===== config.mk =====
export PLATFORM = ihp-sg13g2
export DESIGN_NAME = ex_muldiv
export DESIGN_NICKNAME = d
export VERILOG_FILES = /design/src/rtl/mips_pkg.sv /design/src/rtl/muldiv_step.sv /design/src/rtl/ex_muldiv.sv
export SDC_FILE = /design/constraint.sdc
export NUM_CORES = 1
export LEC_CHECK = 0
export BUFFER_PORTS_ARGS = -buffer_cell sg13g2_buf_4
export CORE_MARGIN = 20
export CORE_UTILIZATION = 55
export CTS_BUF_LIST = sg13g2_buf_8
export DETAILED_ROUTE_END_ITERATION = 16
export PLACE_DENSITY = 0.78
export SYNTH_ARGS = -nofsm -noshare
export SYNTH_HDL_FRONTEND = slang
export SYNTH_SLANG_ARGS = --single-unit

===== constraint.sdc =====
create_clock -name clk_i -period 4.1 [get_ports clk_i]
set_input_delay 0.41 -clock clk_i [delete_from_list [all_inputs] [get_ports clk_i]]
set_output_delay 0.41 -clock clk_i [all_outputs]
set_load 0.05 [all_outputs]

===== src/rtl/mips_pkg.sv =====
// Shared definitions for the EX-stage multiply/divide unit and its users.
//   muldiv_op_e    : mul/div operation encoding driven from ID/EX
//   muldiv_state_e : iteration FSM encoding
//   MULDIV_LAT     : cycles busy stays high after a launch, for the hazard unit
package mips_pkg;

    localparam int MULDIV_LAT = 33;

    typedef enum logic [1:0] {
        OP_MULT  = 2'b00,
        OP_MULTU = 2'b01,
        OP_DIV   = 2'b10,
        OP_DIVU  = 2'b11
    } muldiv_op_e;

    typedef enum logic [1:0] {
        IDLE = 2'b00,
        ITER = 2'b01,
        FIX  = 2'b10
    } muldiv_state_e;

    // Bit 0 of the op selects unsigned.
    function automatic logic op_is_signed(input logic [1:0] op);
        return ~op[0];
    endfunction

endpackage


===== src/rtl/muldiv_step.sv =====
// One iteration of the unsigned shift-add multiplier or restoring divider.
//   acc_i / acc_o : 2*WIDTH+1 bit working register
//       mul: {carry, partial product high, remaining multiplier bits}
//       div: {partial remainder (WIDTH+1), remaining dividend / quotient bits}
//   opnd_i        : |multiplicand| for mul, |divisor| for div
//   is_div_i      : selects the divide step
module muldiv_step #(
    parameter int WIDTH = 32
) (
    input  logic [2*WIDTH:0]  acc_i,
    input  logic [WIDTH-1:0]  opnd_i,
    input  logic              is_div_i,
    output logic [2*WIDTH:0]  acc_o
);

    logic [WIDTH:0]   sum;
    logic [2*WIDTH:0] shl;
    logic [WIDTH:0]   diff;

    always_comb begin
        sum  = {1'b0, acc_i[2*WIDTH-1:WIDTH]} + {1'b0, (acc_i[0] ? opnd_i : {WIDTH{1'b0}})};
        shl  = {acc_i[2*WIDTH-1:0], 1'b0};
        diff = shl[2*WIDTH:WIDTH] - {1'b0, opnd_i};
        if (is_div_i) begin
            // The shifted remainder can reach WIDTH+1 bits, so compare at that width.
            if (shl[2*WIDTH:WIDTH] >= {1'b0, opnd_i}) begin
                acc_o = {diff, shl[WIDTH-1:1], 1'b1};
            end else begin
                acc_o = shl;
            end
        end else begin
            acc_o = {1'b0, sum, acc_i[WIDTH-1:1]};
        end
    end

endmodule


===== src/rtl/ex_muldiv.sv =====
// Iterative MULT/MULTU/DIV/DIVU unit owning the architectural HI/LO registers.
//   clk_i, reset_i (async, active-high)
//   start_i, op_i, op_a_i, op_b_i : launch from ID/EX (sampled in IDLE only)
//   abort_i                       : flush, returns to IDLE without touching HI/LO
//   mthi_i, mtlo_i, mt_data_i     : MTHI/MTLO writes (IDLE only, start has priority)
//   hi_o, lo_o                    : HI/LO registers
//   busy_o                        : op in flight
//   done_o                        : one-cycle pulse after HI/LO are written by an op
module ex_muldiv
    import mips_pkg::*;
#(
    parameter int WIDTH = 32,
    parameter int CNT_W = 5
) (
    input  logic              clk_i,
    input  logic              reset_i,
    input  logic              start_i,
    input  logic [1:0]        op_i,
    input  logic [WIDTH-1:0]  op_a_i,
    input  logic [WIDTH-1:0]  op_b_i,
    input  logic              abort_i,
    input  logic              mthi_i,
    input  logic              mtlo_i,
    input  logic [WIDTH-1:0]  mt_data_i,
    output logic [WIDTH-1:0]  hi_o,
    output logic [WIDTH-1:0]  lo_o,
    output logic              busy_o,
    output logic              done_o
);

    muldiv_state_e     state_q;
    logic [CNT_W-1:0]  cnt_q;
    logic [2*WIDTH:0]  acc_q, acc_d;
    logic [WIDTH-1:0]  opnd_q;
    logic [WIDTH-1:0]  a_raw_q;
    logic              is_div_q;
    logic              neg_q;       // negate product (mul) or quotient (div)
    logic              rem_neg_q;   // remainder follows the dividend's sign
    logic              div_zero_q;
    logic [WIDTH-1:0]  hi_q, lo_q;
    logic              done_q;

    logic              sgn, a_neg, b_neg;
    logic [WIDTH-1:0]  a_abs, b_abs;
    logic [2*WIDTH-1:0] prod;
    logic [WIDTH-1:0]  quot, rem;
    logic [WIDTH-1:0]  hi_d, lo_d;

    muldiv_step #(.WIDTH(WIDTH)) u_step (
        .acc_i    (acc_q),
        .opnd_i   (opnd_q),
        .is_div_i (is_div_q),
        .acc_o    (acc_d)
    );

    always_comb begin
        sgn   = op_is_signed(op_i);
        a_neg = sgn & op_a_i[WIDTH-1];
        b_neg = sgn & op_b_i[WIDTH-1];
        a_abs = a_neg ? (~op_a_i + 1'b1) : op_a_i;
        b_abs = b_neg ? (~op_b_i + 1'b1) : op_b_i;
    end

    always_comb begin
        prod = neg_q ? (~acc_q[2*WIDTH-1:0] + 1'b1) : acc_q[2*WIDTH-1:0];
        quot = neg_q ? (~acc_q[WIDTH-1:0] + 1'b1) : acc_q[WIDTH-1:0];
        rem  = rem_neg_q ? (~acc_q[2*WIDTH-1:WIDTH] + 1'b1) : acc_q[2*WIDTH-1:WIDTH];
        if (!is_div_q) begin
            hi_d = prod[2*WIDTH-1:WIDTH];
            lo_d = prod[WIDTH-1:0];
        end else if (div_zero_q) begin
            // Divide by zero reports the raw dividend, not its magnitude.
            hi_d = a_raw_q;
            lo_d = {WIDTH{1'b1}};
        end else begin
            hi_d = rem;
            lo_d = quot;
        end
    end

    always_ff @(posedge clk_i or posedge reset_i) begin
        if (reset_i) begin
            state_q    <= IDLE;
            cnt_q      <= '0;
            acc_q      <= '0;
            opnd_q     <= '0;
            a_raw_q    <= '0;
            is_div_q   <= 1'b0;
            neg_q      <= 1'b0;
            rem_neg_q  <= 1'b0;
            div_zero_q <= 1'b0;
            hi_q       <= '0;
            lo_q       <= '0;
            done_q     <= 1'b0;
        end else begin
            done_q <= 1'b0;
            if (abort_i) begin
                state_q <= IDLE;
            end else begin
                case (state_q)
                    IDLE: begin
                        if (start_i) begin
                            is_div_q   <= op_i[1];
                            a_raw_q    <= op_a_i;
                            div_zero_q <= (op_b_i == '0);
                            neg_q      <= a_neg ^ b_neg;
                            rem_neg_q  <= a_neg;
                            cnt_q      <= '0;
                            if (op_i[1]) begin
                                acc_q  <= {{(WIDTH+1){1'b0}}, a_abs};
                                opnd_q <= b_abs;
                            end else begin
                                acc_q  <= {{(WIDTH+1){1'b0}}, b_abs};
                                opnd_q <= a_abs;
                            end
                            state_q <= ITER;
                        end else begin
                            if (mthi_i) hi_q <= mt_data_i;
                            if (mtlo_i) lo_q <= mt_data_i;
                        end
                    end
                    ITER: begin
                        acc_q <= acc_d;
                        if (cnt_q == CNT_W'(WIDTH-1)) begin
                            state_q <= FIX;
                        end else begin
                            cnt_q <= cnt_q + 1'b1;
                        end
                    end
                    FIX: begin
                        hi_q    <= hi_d;
                        lo_q    <= lo_d;
                        done_q  <= 1'b1;
                        state_q <= IDLE;
                    end
                    default: state_q <= IDLE;
                endcase
            end
        end
    end

    assign hi_o   = hi_q;
    assign lo_o   = lo_q;
    assign busy_o = (state_q != IDLE);
    assign done_o = done_q;

endmodule

==> results of run 1 <==
==> cells in the final DEF, fill, tap and decap left out, types with 13 or more instances in the layout <==
cell type / Yosys / final
o21ai_1: 354 / 354
nor3_1: 60 / 60
and2_1: 44 / 44
xnor2_1: 139 / 139
nand3_1: 54 / 54
mux2_1: 71 / 71
buf_8: 10 / 33
a21oi_1: 208 / 208
or2_1: 38 / 38
buf_1: 253 / 278
dfrbpq_1: 204 / 204
nand2_1: 274 / 274
nand2b_1: 69 / 69
a22oi_1: 74 / 74
a221oi_1: 66 / 66
nor4_1: 13 / 13
a21o_1: 61 / 61
buf_4: 24 / 169
nor2_1: 169 / 169
xor2_1: 83 / 83
nor2b_1: 48 / 48
inv_1: 102 / 104
nand4_1: 13 / 13
==> cell families (layout without fill, tap and decap cells) <==
kind of cell	count (synthesis)	in the layout	share of synthesized area
muxes	71	71	0.0393
xor gates and xnor gates	222	222	0.0983
DFF	204	204	0.305
buffers and inverters	434	590	0.104
and+or+nand+nor	844	844	0.220
AOI/OAI and AO/OA	764	764	0.233
==> state kept, by name, summed over array words and instances (netlist names) <==
register / count
rem_neg_q: 1
div_zero_q: 1
state_q: 2
lo_o: 32
cnt_q: 5
acc_q: 64
neg_q: 1
opnd_q: 32
is_div_q: 1
hi_o: 32
done_o: 1
a_raw_q: 32
==> through the flow <==
stage / hold slack, ns / instances / power [mW] / utilization / setup WS (ns)
floorplan: 0.262 / 2539 / 6.90 / - / 0.0248
global placement: 0.272 / 2659 / 7.70 / 0.593 / 1.23
detailed placement: 0.284 / 2659 / 7.82 / 0.593 / 1.11
CTS: 0.292 / 2695 / 8.93 / 0.607 / 1.08
global route: 0.302 / 2695 / 9.46 / 0.607 / 0.736
finish: 0.288 / 2695 / 9.03 / 0.607 / 0.980
==> cell type report <==
class                      count  area share
multi-input combinational   1901       0.550
sequential                   204       0.284
timing repair buffer         449       0.127
clock buffer                  33      0.0221
inverter                     105      0.0164
clock inverter                 3    0.000515
==> worst max-delay path, delay by kind of cell, from the launching register on <==
kind,cells,cell delay (ns)
buf+inv,4,0.81
compound gates,7,1.25
xor+xnor,1,0.12
flops,1,0.18
simple gates,4,0.64
==> routing by layer <==
| layer | part of all wire | vias up | global-route usage |
|---|---|---|---|
| Metal5 | 0.0040 | - | 0.000978 |
| Metal4 | 0.084 | 40 | 0.00929 |
| Metal3 | 0.46 | 1096 | 0.225 |
| Metal2 | 0.45 | 8802 | 0.315 |
| Metal1 | - | 9042 | - |
==> worst paths after layout <==
path	startpoint	end	slack [ns]
max	acc_q[33]$_DFFE_PP0P_	acc_q[35]$_DFFE_PP0P_	0.98
min	cnt_q[4]$_DFFE_PP0P_	cnt_q[4]$_DFFE_PP0P_	0.29
max reg2reg	acc_q[33]$_DFFE_PP0P_	acc_q[35]$_DFFE_PP0P_	0.98
min reg2reg	cnt_q[4]$_DFFE_PP0P_	cnt_q[4]$_DFFE_PP0P_	0.29
max in group asynchronous	reset_i	lo_o[28]$_DFFE_PP0P_	2.50
min in group asynchronous	reset_i	a_raw_q[21]$_DFFE_PP0P_	0.57
==> power by group through the flow <==
stage                     clock network [mW]  registers [mW]  logic, mW
final                                   1.13            3.82       4.08
after global routing                    1.19            3.86       4.41
after CTS                               1.11            3.81       4.00
after detailed placement                   0            3.84       3.99
after global placement                     0            3.82       3.88
after floorplan                            0            3.79       3.11
==> run summary, run 1 <==
Counting instances in the post-synthesis netlist gives the leading cell types as o21ai_1, nand2_1, buf_1. Setup repair after global routing left no endpoint under its margin. Dividing the detail-routed via count by the number of cells gives approximately 7.0. The internal portion of total power came out at around 5.6 mW. The flow ran to the end, and the final reports show no timing, DRC or antenna violations. The floorplan die height is between 200 and 300 um. In this run the power spent charging and discharging nets is 3.47 mW. For this run, the top clock speed supported by timing is around 0.32 GHz.

Along the worst hold path, the cell count comes to 2. The count of final setup violators came out at 0. The placement-stage cell area is between 0.03 and 0.04 mm2.

The relative contribution of sequential cells to total power is 0.423. The first routing iteration left roughly 1,600 violations. Summed over all layers, the routed wires come to about 86 mm. The multi-input combinational cells in the finished layout cover a total of 0.0194 mm2. The sum of negative setup slack came out at 0 ns.

Synthesis instantiated 38 different standard cells from the library. The synthesized cell area is about 0.033 mm2. The largest stage delay on the critical path is approximately 0.31 ns. For this run, the register share of the synthesized area comes to 0.305. The standard-cell row count is 63. The count of filler cells inserted in the layout came out at 3,172. In the post-synthesis netlist, the biggest area contributors are dfrbpq_1, o21ai_1, xnor2_1, nand2_1, a21oi_1. The worst setup path is launched from a flop. The most used flip-flop cell after synthesis is dfrbpq_1. Of the total power, combinational logic draws 0.452. The top cell type's share of synthesized area is 0.305.

The number of sinks handled by clock tree synthesis came out at slightly above 200. The weighted congestion reported at the end of routability-driven placement is between 0.5 and 0.6. The total Metal3 wirelength after detailed routing came out at about 40 mm.

The via total after detailed routing came out at 18,980. The share of layout cells above drive strength 1 is 0.0857. The worst slew slack as a fraction of its limit came out at 0.808. The cell type with the largest total area after synthesis is dfrbpq_1. The number of hold-repair buffers added at the cts stage is 0. The worst clock skew on the final layout is 0.0189 ns.

The flip-flop and latch count after synthesis came out at slightly above 200. The overall die area is just over 0.08 mm2. In this run the number of H-tree levels came out at 2.

The combined flip-flop and latch cell area came out at between 0.009 and 0.01 mm2. The post-synthesis to final-layout area growth came out at 7.47%. The largest net degree at the start of global routing came out at 9. The first global-routing pass estimated ~130 mm of wire.

The power density over cell area is roughly 260 mW/mm2. Across the run, the number of max-cap violations was 0. Across every metal layer, demand over resource in global routing totals 0.135. The final critical-path share of the clock period is 0.761. The initial antenna violation count came out at 0. The clock share of power is 0.125.

The remaining design rule violation count is 0. Across the VDD grid, the largest voltage drop is a little over 8 mV. In the post-synthesis netlist, the cell with the most instances is o21ai_1. Post-CTS timing repair inserted 0 buffers for setup. Port buffering added about 170 buffers. Traced cell by cell, the critical path runs through buf_1 -> inv_2 -> a221oi_1 -> o21ai_1 -> a21oi_1 -> o21ai_1 -> nand3_1 -> nand2_1 -> a221oi_1 -> a221oi_1 -> nor3_1 -> buf_1 -> buf_1 -> nand3_1 -> xor2_1 -> o21ai_1. The total grt overflow is 0. The detailed-routed wire length on Metal4 came out at around 7.3 mm. After technology mapping, the gate count stands at 2,539. The endpoint type of the worst setup path is a flop. The core outline area is approximately 0.058 mm2. The transition at the pin with the smallest max-transition slack is 0.480 ns.

The chip width is between 200 and 300 um. At the worst endpoint, the arrival time is 3.27 ns. The routed length on Metal2 came out at between 30 and 40 mm. The max-slew violation total from the final report was 0. The total iterations of the first detailed-routing run is 5. The worst-skew pair later-pin latency came out at 0.29 ns. The path category of the worst min-delay check is reg2reg. The max-fanout violation count came out at 0.

In this run, post-CTS repair resized a total of 0 instances. For this run, the number of Yosys warnings is 1. For this configuration, the core starts out at a cell density of 0.565.

At the end of the flow, the number of nets in the layout was 2,796. The area of all placed cells without fillers came out at 0.0352 mm2. In this run the static leakage power is approximately 1600 nW. Clock tree synthesis inserted a total of 31 buffers. The number of global-route vias before repair is ~18,000.

After legalization and detailed placement, the total HPWL measured 72.2 mm. The critical path data required time came out at 4.25 ns. The total count of hold-check failures in the final report came to 0. The inserted tap cell count is 0. The worst setup path is of the reg2reg kind. Subtracting the final worst setup slack from the clock period gives roughly 3.1 ns.

The clock transition time at the flip-flop clock pins of the worst setup and hold paths is around 0.04 ns. Counting cells, the worst reg-to-reg path comes to 16. 170 I/O pins were placed.

Once detail routing completed, the nets flagged for antenna violations numbered 0. The mean cell area of the mapped netlist came out at about 13 um2. In this run the worst path has a maximum fanout of 8. The TritonCTS clock tree is built. The slowest stage of the critical path belongs to the cell a221oi_1.

The routed wirelength normalized by instance count came out at 31.9 um. The switching power as a share of total power came out at 0.384. The maximum clock path buffer count is 3.

The diode insertion count for antenna repair is 0. The clock tree root driver cell is buf_8. When the netlist entered floorplanning its net count stood at between 2,000 and 3,000.
Note: power is estimated with default switching activity, not from simulation.
==> run 2, diff against run 1 <==
--- a/config.mk
+++ b/config.mk
@@ -10,7 +10,7 @@
 export CORE_UTILIZATION = 55
 export CTS_BUF_LIST = sg13g2_buf_8
 export DETAILED_ROUTE_END_ITERATION = 16
-export PLACE_DENSITY = 0.78
+export PLACE_DENSITY = 0.75
 export SYNTH_ARGS = -nofsm -noshare
 export SYNTH_HDL_FRONTEND = slang
 export SYNTH_SLANG_ARGS = --single-unit
==> constraint.sdc (replaced) <==
create_clock -name clk_i -period 2.99 [get_ports clk_i]
set_input_delay 0.299 -clock clk_i [delete_from_list [all_inputs] [get_ports clk_i]]
set_output_delay 0.299 -clock clk_i [all_outputs]
set_load 0.05 [all_outputs]
==> run 2 against run 1 <==
Compared with the run above: clock power increased by 35%; global-route usage increased by 0.31 points; first-iteration DRC count increased by 8.9%; cell area increased by 0.56%; critical path type unchanged; register-to-register slack got worse by 0.84 ns; largest power group unchanged; maximum frequency increased by 9.6%; sequential share of layout area decreased by 0.16 points; clock skew decreased by 0.0066 ns; largest cell class unchanged.
==> run summary, run 2 (synthesized netlist as in run 1, its figures left out) <==
The flow ran to the end, and the final reports show no timing, DRC or antenna violations. Leaving out fill and tap cells, the most frequent cells in the layout are o21ai_1, buf_1, nand2_1. The chip width is about 280 um. Once the clock tree was built, the setup fixing pass inserted 0 buffers. The final antenna-violating net count is 0. The total iterations of the first detailed-routing run is 5.

The library cell used most frequently in the layout, excluding fill and tap cells, is o21ai_1. The repair_antennas step left the layout with diodes totalling 0. The reported max-cap violation count came out at 0. The number of hold-repair buffers added at the cts stage came out at 0. The number of cells on the worst hold path is 2. The first-pass GRT wire length is between 100 and 150 mm.

The worst-skew pair later-pin latency is ~0.28 ns. The critical path arrival is roughly 3.0 ns. Subtracting the final worst setup slack from the clock period gives about 2.8 ns. The transition at the pin with the smallest max-transition slack is ~0.64 ns.

The H-tree level count came out at 2. The overall die area is a little over 0.08 mm2. In this run the most critical hold path is launched from op_a_i[2]. Measured against its own limit, the worst slew margin works out to 0.746. The end point of the worst hold path is a_raw_q[2]$_DFFE_PP0P_. The root buffer cell chosen for the clock tree is buf_8. Setup repair after global routing left no endpoint under its margin. The area occupied by multi-input gates is around 0.019 mm2.

Measured in cells, the most critical reg-to-reg path has a length of 14. For the final routed database, the setup TNS stands at 0 ns. The worst register-to-register path ends at hi_o[20]$_DFFE_PP0P_. The initial antenna violation count came out at 0. The number of sinks handled by clock tree synthesis came out at between 200 and 250. The number of flip-flops under the largest register name came out at 64. The startpoint-to-endpoint class of the critical path is reg2reg. The max-slew violation total from the final report is 0. The static power due to leakage came out at ~1600 nW.

The number of gates resized after cts is 0. At the end of routability-driven placement, the weighted congestion stood at around 0.6. The critical path data required time is about 3.1 ns. The placed wire-length estimate after detailed placement is around 74 mm. After detailed routing, the average wire length per cell comes to around 32 um.

The peak ir drop on the vdd network came out at 17.2 mV. The path category of the worst min-delay check is in2reg. The number of global-route vias before repair is around 18,000. Of the cells placed in the final design, the portion with a size suffix greater than 1 is 0.0894. The number of buffers inserted by port buffering is approximately 170. The worst clock skew on the final layout is roughly 0.012 ns. The maximum net fanout on the critical path came out at 8. The floorplan die height is between 200 and 300 um. After detailed routing, the number of remaining DRC violations is 0. In this run the critical register-to-register path is launched from acc_q[0]$_DFFE_PP0P_. The largest net degree at the start of global routing came out at 9.

After the last flow step, the layout net total stands at between 2,000 and 3,000. STA classifies the critical path startpoint as a flop. The total count of hold-check failures in the final report came out at 0. For this configuration, the core starts out at a cell density of 0.565. The max-fanout violation count is 0. The final critical-path share of the clock period is 0.952.

acc_q holds more flip-flops than any other register. Final hold analysis gives a worst-case slack of 0.225 ns. The count of final setup violators is 0. Clock-pin slew was measured on the worst setup and hold paths at ~0.040 ns. The final routed wirelength across all metal layers came out at just under 90 mm. For this run, the top clock speed supported by timing is around 0.35 GHz.

The power density over cell area is ~350 mW/mm2. Across every metal layer, demand over resource in global routing totals 0.138. Across all layers, the routed design uses between 15,000 and 20,000 vias. The DRC marker count from the first detailed-route iteration is 1,727.

The count of filler cells inserted in the layout is roughly 3,200. The number of buffers created by CTS came out at 31. For this floorplan the total number of well-tap instances is 0. The floorplan has 63 rows. The maximum clock path buffer count is 3. Relative to the synthesized area, the layout overhead comes to 8.06%. The core outline area came out at 0.0581 mm2.

The total chip power is roughly 12 mW. The count of boundary I/O pins is 170. In this run the worst setup path begins at acc_q[0]$_DFFE_PP0P_.

The combined flip-flop and latch cell area came out at approximately 0.01 mm2. The post-detailed-route via-to-cell ratio is 7.03. STA classifies the critical path endpoint as a flop. The worst setup slack for register-to-register paths came out at between 0.1 and 0.15 ns. TritonCTS built the clock tree. The total grt overflow is 0.
==> run 2: worst max path at each step <==
stage	endpoint	slack, ns	depth (start not counted)
after floorplan	hi_o[2]$_DFFE_PP0P_	0.60	17
after global placement	hi_o[31]$_DFFE_PP0P_	0.28	14
after detailed placement	hi_o[4]$_DFFE_PP0P_	0.20	14
after CTS	hi_o[20]$_DFFE_PP0P_	0.19	14
after global routing	hi_o[19]$_DFFE_PP0P_	0.01	13
final	hi_o[20]$_DFFE_PP0P_	0.14	14
==> run 2: where the power goes <==
part           switching [mW]  total [mW]  internal, mW
Sequential              0.656        5.31          4.65
Combinational            3.47        5.66          2.19
Clock                   0.715        1.53         0.817
Total                    4.84        12.5          7.66
==> run 2: layout make-up <==
class / instances / share of cell area
Timing Repair Buffer: 473 / 0.132
Multi-Input combinational cell: 1901 / 0.547
Sequential cell: 204 / 0.282
Inverter: 105 / 0.0163
Clock buffer: 33 / 0.0220
Clock inverter: 3 / 0.000512
==> run 2: per-stage QoR <==
stage	util	area, um2	setup WS [ns]	cells
after floorplan	-	32800	0.604	2539
after global placement	0.596	34600	0.282	2679
after CTS	0.610	35400	0.194	2715
after global routing	0.610	35400	0.0109	2719
final	0.610	35400	0.144	2719
after detailed placement	0.596	34600	0.200	2679
==> run 2: layer usage <==
layer	vias up	global-route usage	part of all wire	wire length (um)
Metal4	28	0.00432	0.075	6610
Metal5	-	0	0.0024	212
Metal1	9103	-	-	-
Metal3	1006	0.232	0.47	41300
Metal2	8975	0.327	0.45	39900
==> run 2: critical path, cell delays in order, from the launching register on <==
cell      delay [ns]
dfrbpq_1        0.23
nor4_2          0.17
nor2b_2         0.16
nand4_1         0.24
or4_1           0.30
or4_1           0.26
or4_1           0.31
or3_1           0.24
buf_1           0.17
buf_1           0.19
o21ai_1         0.16
o21ai_1         0.07
nand2b_1        0.10
o21ai_1         0.05
o21ai_1         0.08
==> run 3, diff against run 2 <==
--- a/config.mk
+++ b/config.mk
@@ -10,7 +10,7 @@
 export CORE_UTILIZATION = 55
 export CTS_BUF_LIST = sg13g2_buf_8
 export DETAILED_ROUTE_END_ITERATION = 16
-export PLACE_DENSITY = 0.75
+export PLACE_DENSITY = 0.83
 export SYNTH_ARGS = -nofsm -noshare
 export SYNTH_HDL_FRONTEND = slang
 export SYNTH_SLANG_ARGS = --single-unit
==> run 3 against run 2 <==
Compared with the run above: critical path depth shrank 2; sequential power is essentially flat; routed wire length shrank 0.88%; cell area fell by 0.15%; worst setup slack worse by 0.018 ns; total power grew 0.11%; register-to-register slack lost 0.02 ns; largest cell class unchanged; largest power group unchanged; highest routed layer unchanged.
==> run summary, run 3 (synthesized netlist as in run 1, its figures left out) <==
The run finished with clean final reports. The switching power as a share of total power came out at 0.388. The least setup slack across all paths after layout came out at ~0.13 ns. The H-tree was split into 2 levels.

Setup violations remaining at the end of the flow were counted as 0. The net switching power of the design is approximately 4.9 mW. The tree is rooted in a buf_8. Ranked by flip-flop count, first place goes to acc_q.

The peak ir drop on the vdd network is about 6.6 mV. OpenSTA, run right after detailed placement, puts the worst setup slack at between 0.2 and 0.25 ns. The minimum clock period is about 2.9 ns. The logic depth of the worst register-to-register path is 12. The worst register-to-register path has a setup slack of 0.13 ns. The post-detailed-route via-to-cell ratio is 7.18.

Tracing the worst setup path back leads to its startpoint at acc_q[1]$_DFFE_PP0P_. The chip width came out at 284 um. For the final database, setup skew stands at 0.0233 ns. The highest achievable clock rate came out at around 0.35 GHz.

TritonCTS built the clock tree. The total iterations of the first detailed-routing run came out at 5. The reg-to-reg critical path endpoint is hi_o[14]$_DFFE_PP0P_. Dividing the final minimum period by the clock period gives 0.958. The number of buffers created by CTS came out at 31. The area occupied by multi-input gates came out at 0.0194 mm2.

Setup repair after global routing left no endpoint under its margin. The largest net degree at the start of global routing came out at 9. In the final timing run, aggregate negative setup slack is 0 ns. The transition at the pin with the smallest max-transition slack is slightly above 0.6 ns. After detailed routing, the number of remaining DRC violations is 0. After detailed routing, the wire length on Metal2 is 38.1 mm.

Across the whole layout, storage elements account for about 0.010 mm2. Max-cap violations in this run came to 0. The path category of the worst min-delay check is in2reg. The share of total power dissipated in the clock network is 0.123. The final routed wirelength across all metal layers is 87.3 mm. The core outline area came out at 0.0581 mm2.

The design received a total of 0 well taps at floorplan. The relative contribution of sequential cells to total power came out at 0.424. The via total after detailed routing is between 15,000 and 20,000. The detailed-routed wire length on Metal4 came out at roughly 8.4 mm. Across every metal layer, demand over resource in global routing totals 0.137.

The share of layout cells above drive strength 1 is 0.0874. The worst hold slack came out at between 0.2 and 0.25 ns. At the end of the flow, the number of nets in the layout was between 2,000 and 3,000. The final core utilization came out at 0.609.

The critical path in this run is classified as reg2reg. The number of gates resized after cts came out at 0. The count of boundary I/O pins is 170. The placed wire-length estimate after detailed placement came out at just over 70 mm.

The number of global-route vias before repair came out at 18,033. The endpoint type of the worst setup path is a flop. The static power due to leakage is between 1500 and 2000 nW.

In this run the worst setup path terminates at hi_o[14]$_DFFE_PP0P_. At the later pin of the worst-skew pair, clock insertion delay measures just under 0.3 ns. The diode insertion count for antenna repair is 0.

The initial antenna violation count is 0. The count of filler cells inserted in the layout came out at ~3,100. In this run the worst path has a maximum fanout of 8. The tree built by TritonCTS fans out to between 200 and 250 sinks. The internal portion of total power is ~7.7 mW. From synthesis to final layout, the design area changed by 7.90%. The routed wirelength normalized by instance count came out at about 32 um. The weighted congestion reported at the end of routability-driven placement came out at 0.596. Measured along the y axis, the die boundary spans ~280 um. The worst slew slack as a fraction of its limit came out at 0.756. The first-pass GRT wire length is between 100 and 150 mm.

The startpoint class of the critical path is a flop. The number of flip-flops under the largest register name is 64. The die covers approximately 0.081 mm2.

Leaving out fill and tap cells, the most frequent cell in the layout is o21ai_1. Leaving out fill and tap cells, the most frequent cells in the layout are o21ai_1, buf_1, nand2_1. The total chip power came out at around 13 mW. The combinational cell fraction of total power came out at 0.452. The total count of hold-check failures in the final report is 0. The max-slew violation total from the final report is 0. Input and output buffers added on the ports amount to 169. For this block, the initial DRC count from the detailed router was 1,868. The detail route stage leaves a number of antenna-violating nets equal to 0. The total Metal3 wirelength after detailed routing is 40.4 mm. The power density over cell area came out at 354 mW/mm2. The clock transition time at the flip-flop clock pins of the worst setup and hold paths is around 0.040 ns.

Summed over all layers, the global routing overflow is 0. The standard-cell row count came out at 63. The max-fanout violation count is 0.

The maximum clock path buffer count came out at 3. The worst register-to-register path begins at acc_q[1]$_DFFE_PP0P_. The critical path data required time is between 3 and 4 ns. The critical path arrival came out at about 3 ns. The starting density of the core came out at 0.565.
run 3: changes by cell type in the layout (fill, tap and decap cells not counted), sizes merged:
cell	change
buf	-6
run 3: metal layers:
| layer | part of all wire | track usage |
|---|---|---|
| Metal2 | 0.44 | 0.321 |
| Metal3 | 0.46 | 0.227 |
| Metal4 | 0.096 | 0.0105 |
| Metal5 | 0.0041 | 0.000298 |
run 3: per-stage QoR:
step                      std cells  cell area (um2)
after detailed placement       2673            34500
after global routing           2713            35400
after CTS                      2709            35300
after global placement         2673            34500
final                          2713            35400
after floorplan                2539            32800
run 3: worst max-delay path: stages (launching register included):
cell and delay [ns]:
dfrbpq_1 0.23, nor4_2 0.18, nor2b_2 0.17, nand4_1 0.22, or4_1 0.27, or4_1 0.30, or4_1 0.31, or3_1 0.26
buf_1 0.16, buf_1 0.17, o21ai_1 0.17, mux2_1 0.20, o21ai_1 0.09
run 3: how the worst min path moves through the flow:
stage / cells past startpoint / endpoint / slack (ns) / startpoint
3_5_place_dp: 2 / cnt_q[4]$_DFFE_PP0P_ / 0.28 / cnt_q[4]$_DFFE_PP0P_
2_1_floorplan: 2 / cnt_q[4]$_DFFE_PP0P_ / 0.26 / cnt_q[4]$_DFFE_PP0P_
6_report: 2 / a_raw_q[28]$_DFFE_PP0P_ / 0.23 / op_a_i[28]
3_3_place_gp: 2 / cnt_q[4]$_DFFE_PP0P_ / 0.27 / cnt_q[4]$_DFFE_PP0P_
4_1_cts: 2 / a_raw_q[17]$_DFFE_PP0P_ / 0.21 / op_a_i[17]
5_1_grt: 2 / a_raw_q[17]$_DFFE_PP0P_ / 0.19 / op_a_i[17]
run 3: layout make-up:
cell class | instances | share of cell area
clock buffers | 33 | 0.0220
flip-flops and latches | 204 | 0.283
inverters | 105 | 0.0164
repair buffers | 467 | 0.131
multi-input cells | 1901 | 0.548
clock inverters | 3 | 0.000513
run 3: power by group through the flow:
stage | clock, mW | combinational (mW) | sequential, mW
2_1_floorplan | 0 | 4.26 | 5.16
3_3_place_gp | 0 | 5.30 | 5.30
3_5_place_dp | 0 | 5.49 | 5.32
4_1_cts | 1.52 | 5.51 | 5.29
5_1_grt | 1.62 | 6.09 | 5.37
6_report | 1.54 | 5.66 | 5.31
run 3: what timing repair did:
action,in CTS,in global routing
endpoints found under the setup margin,0,14
hold buffers,0,0
setup buffers,0,4
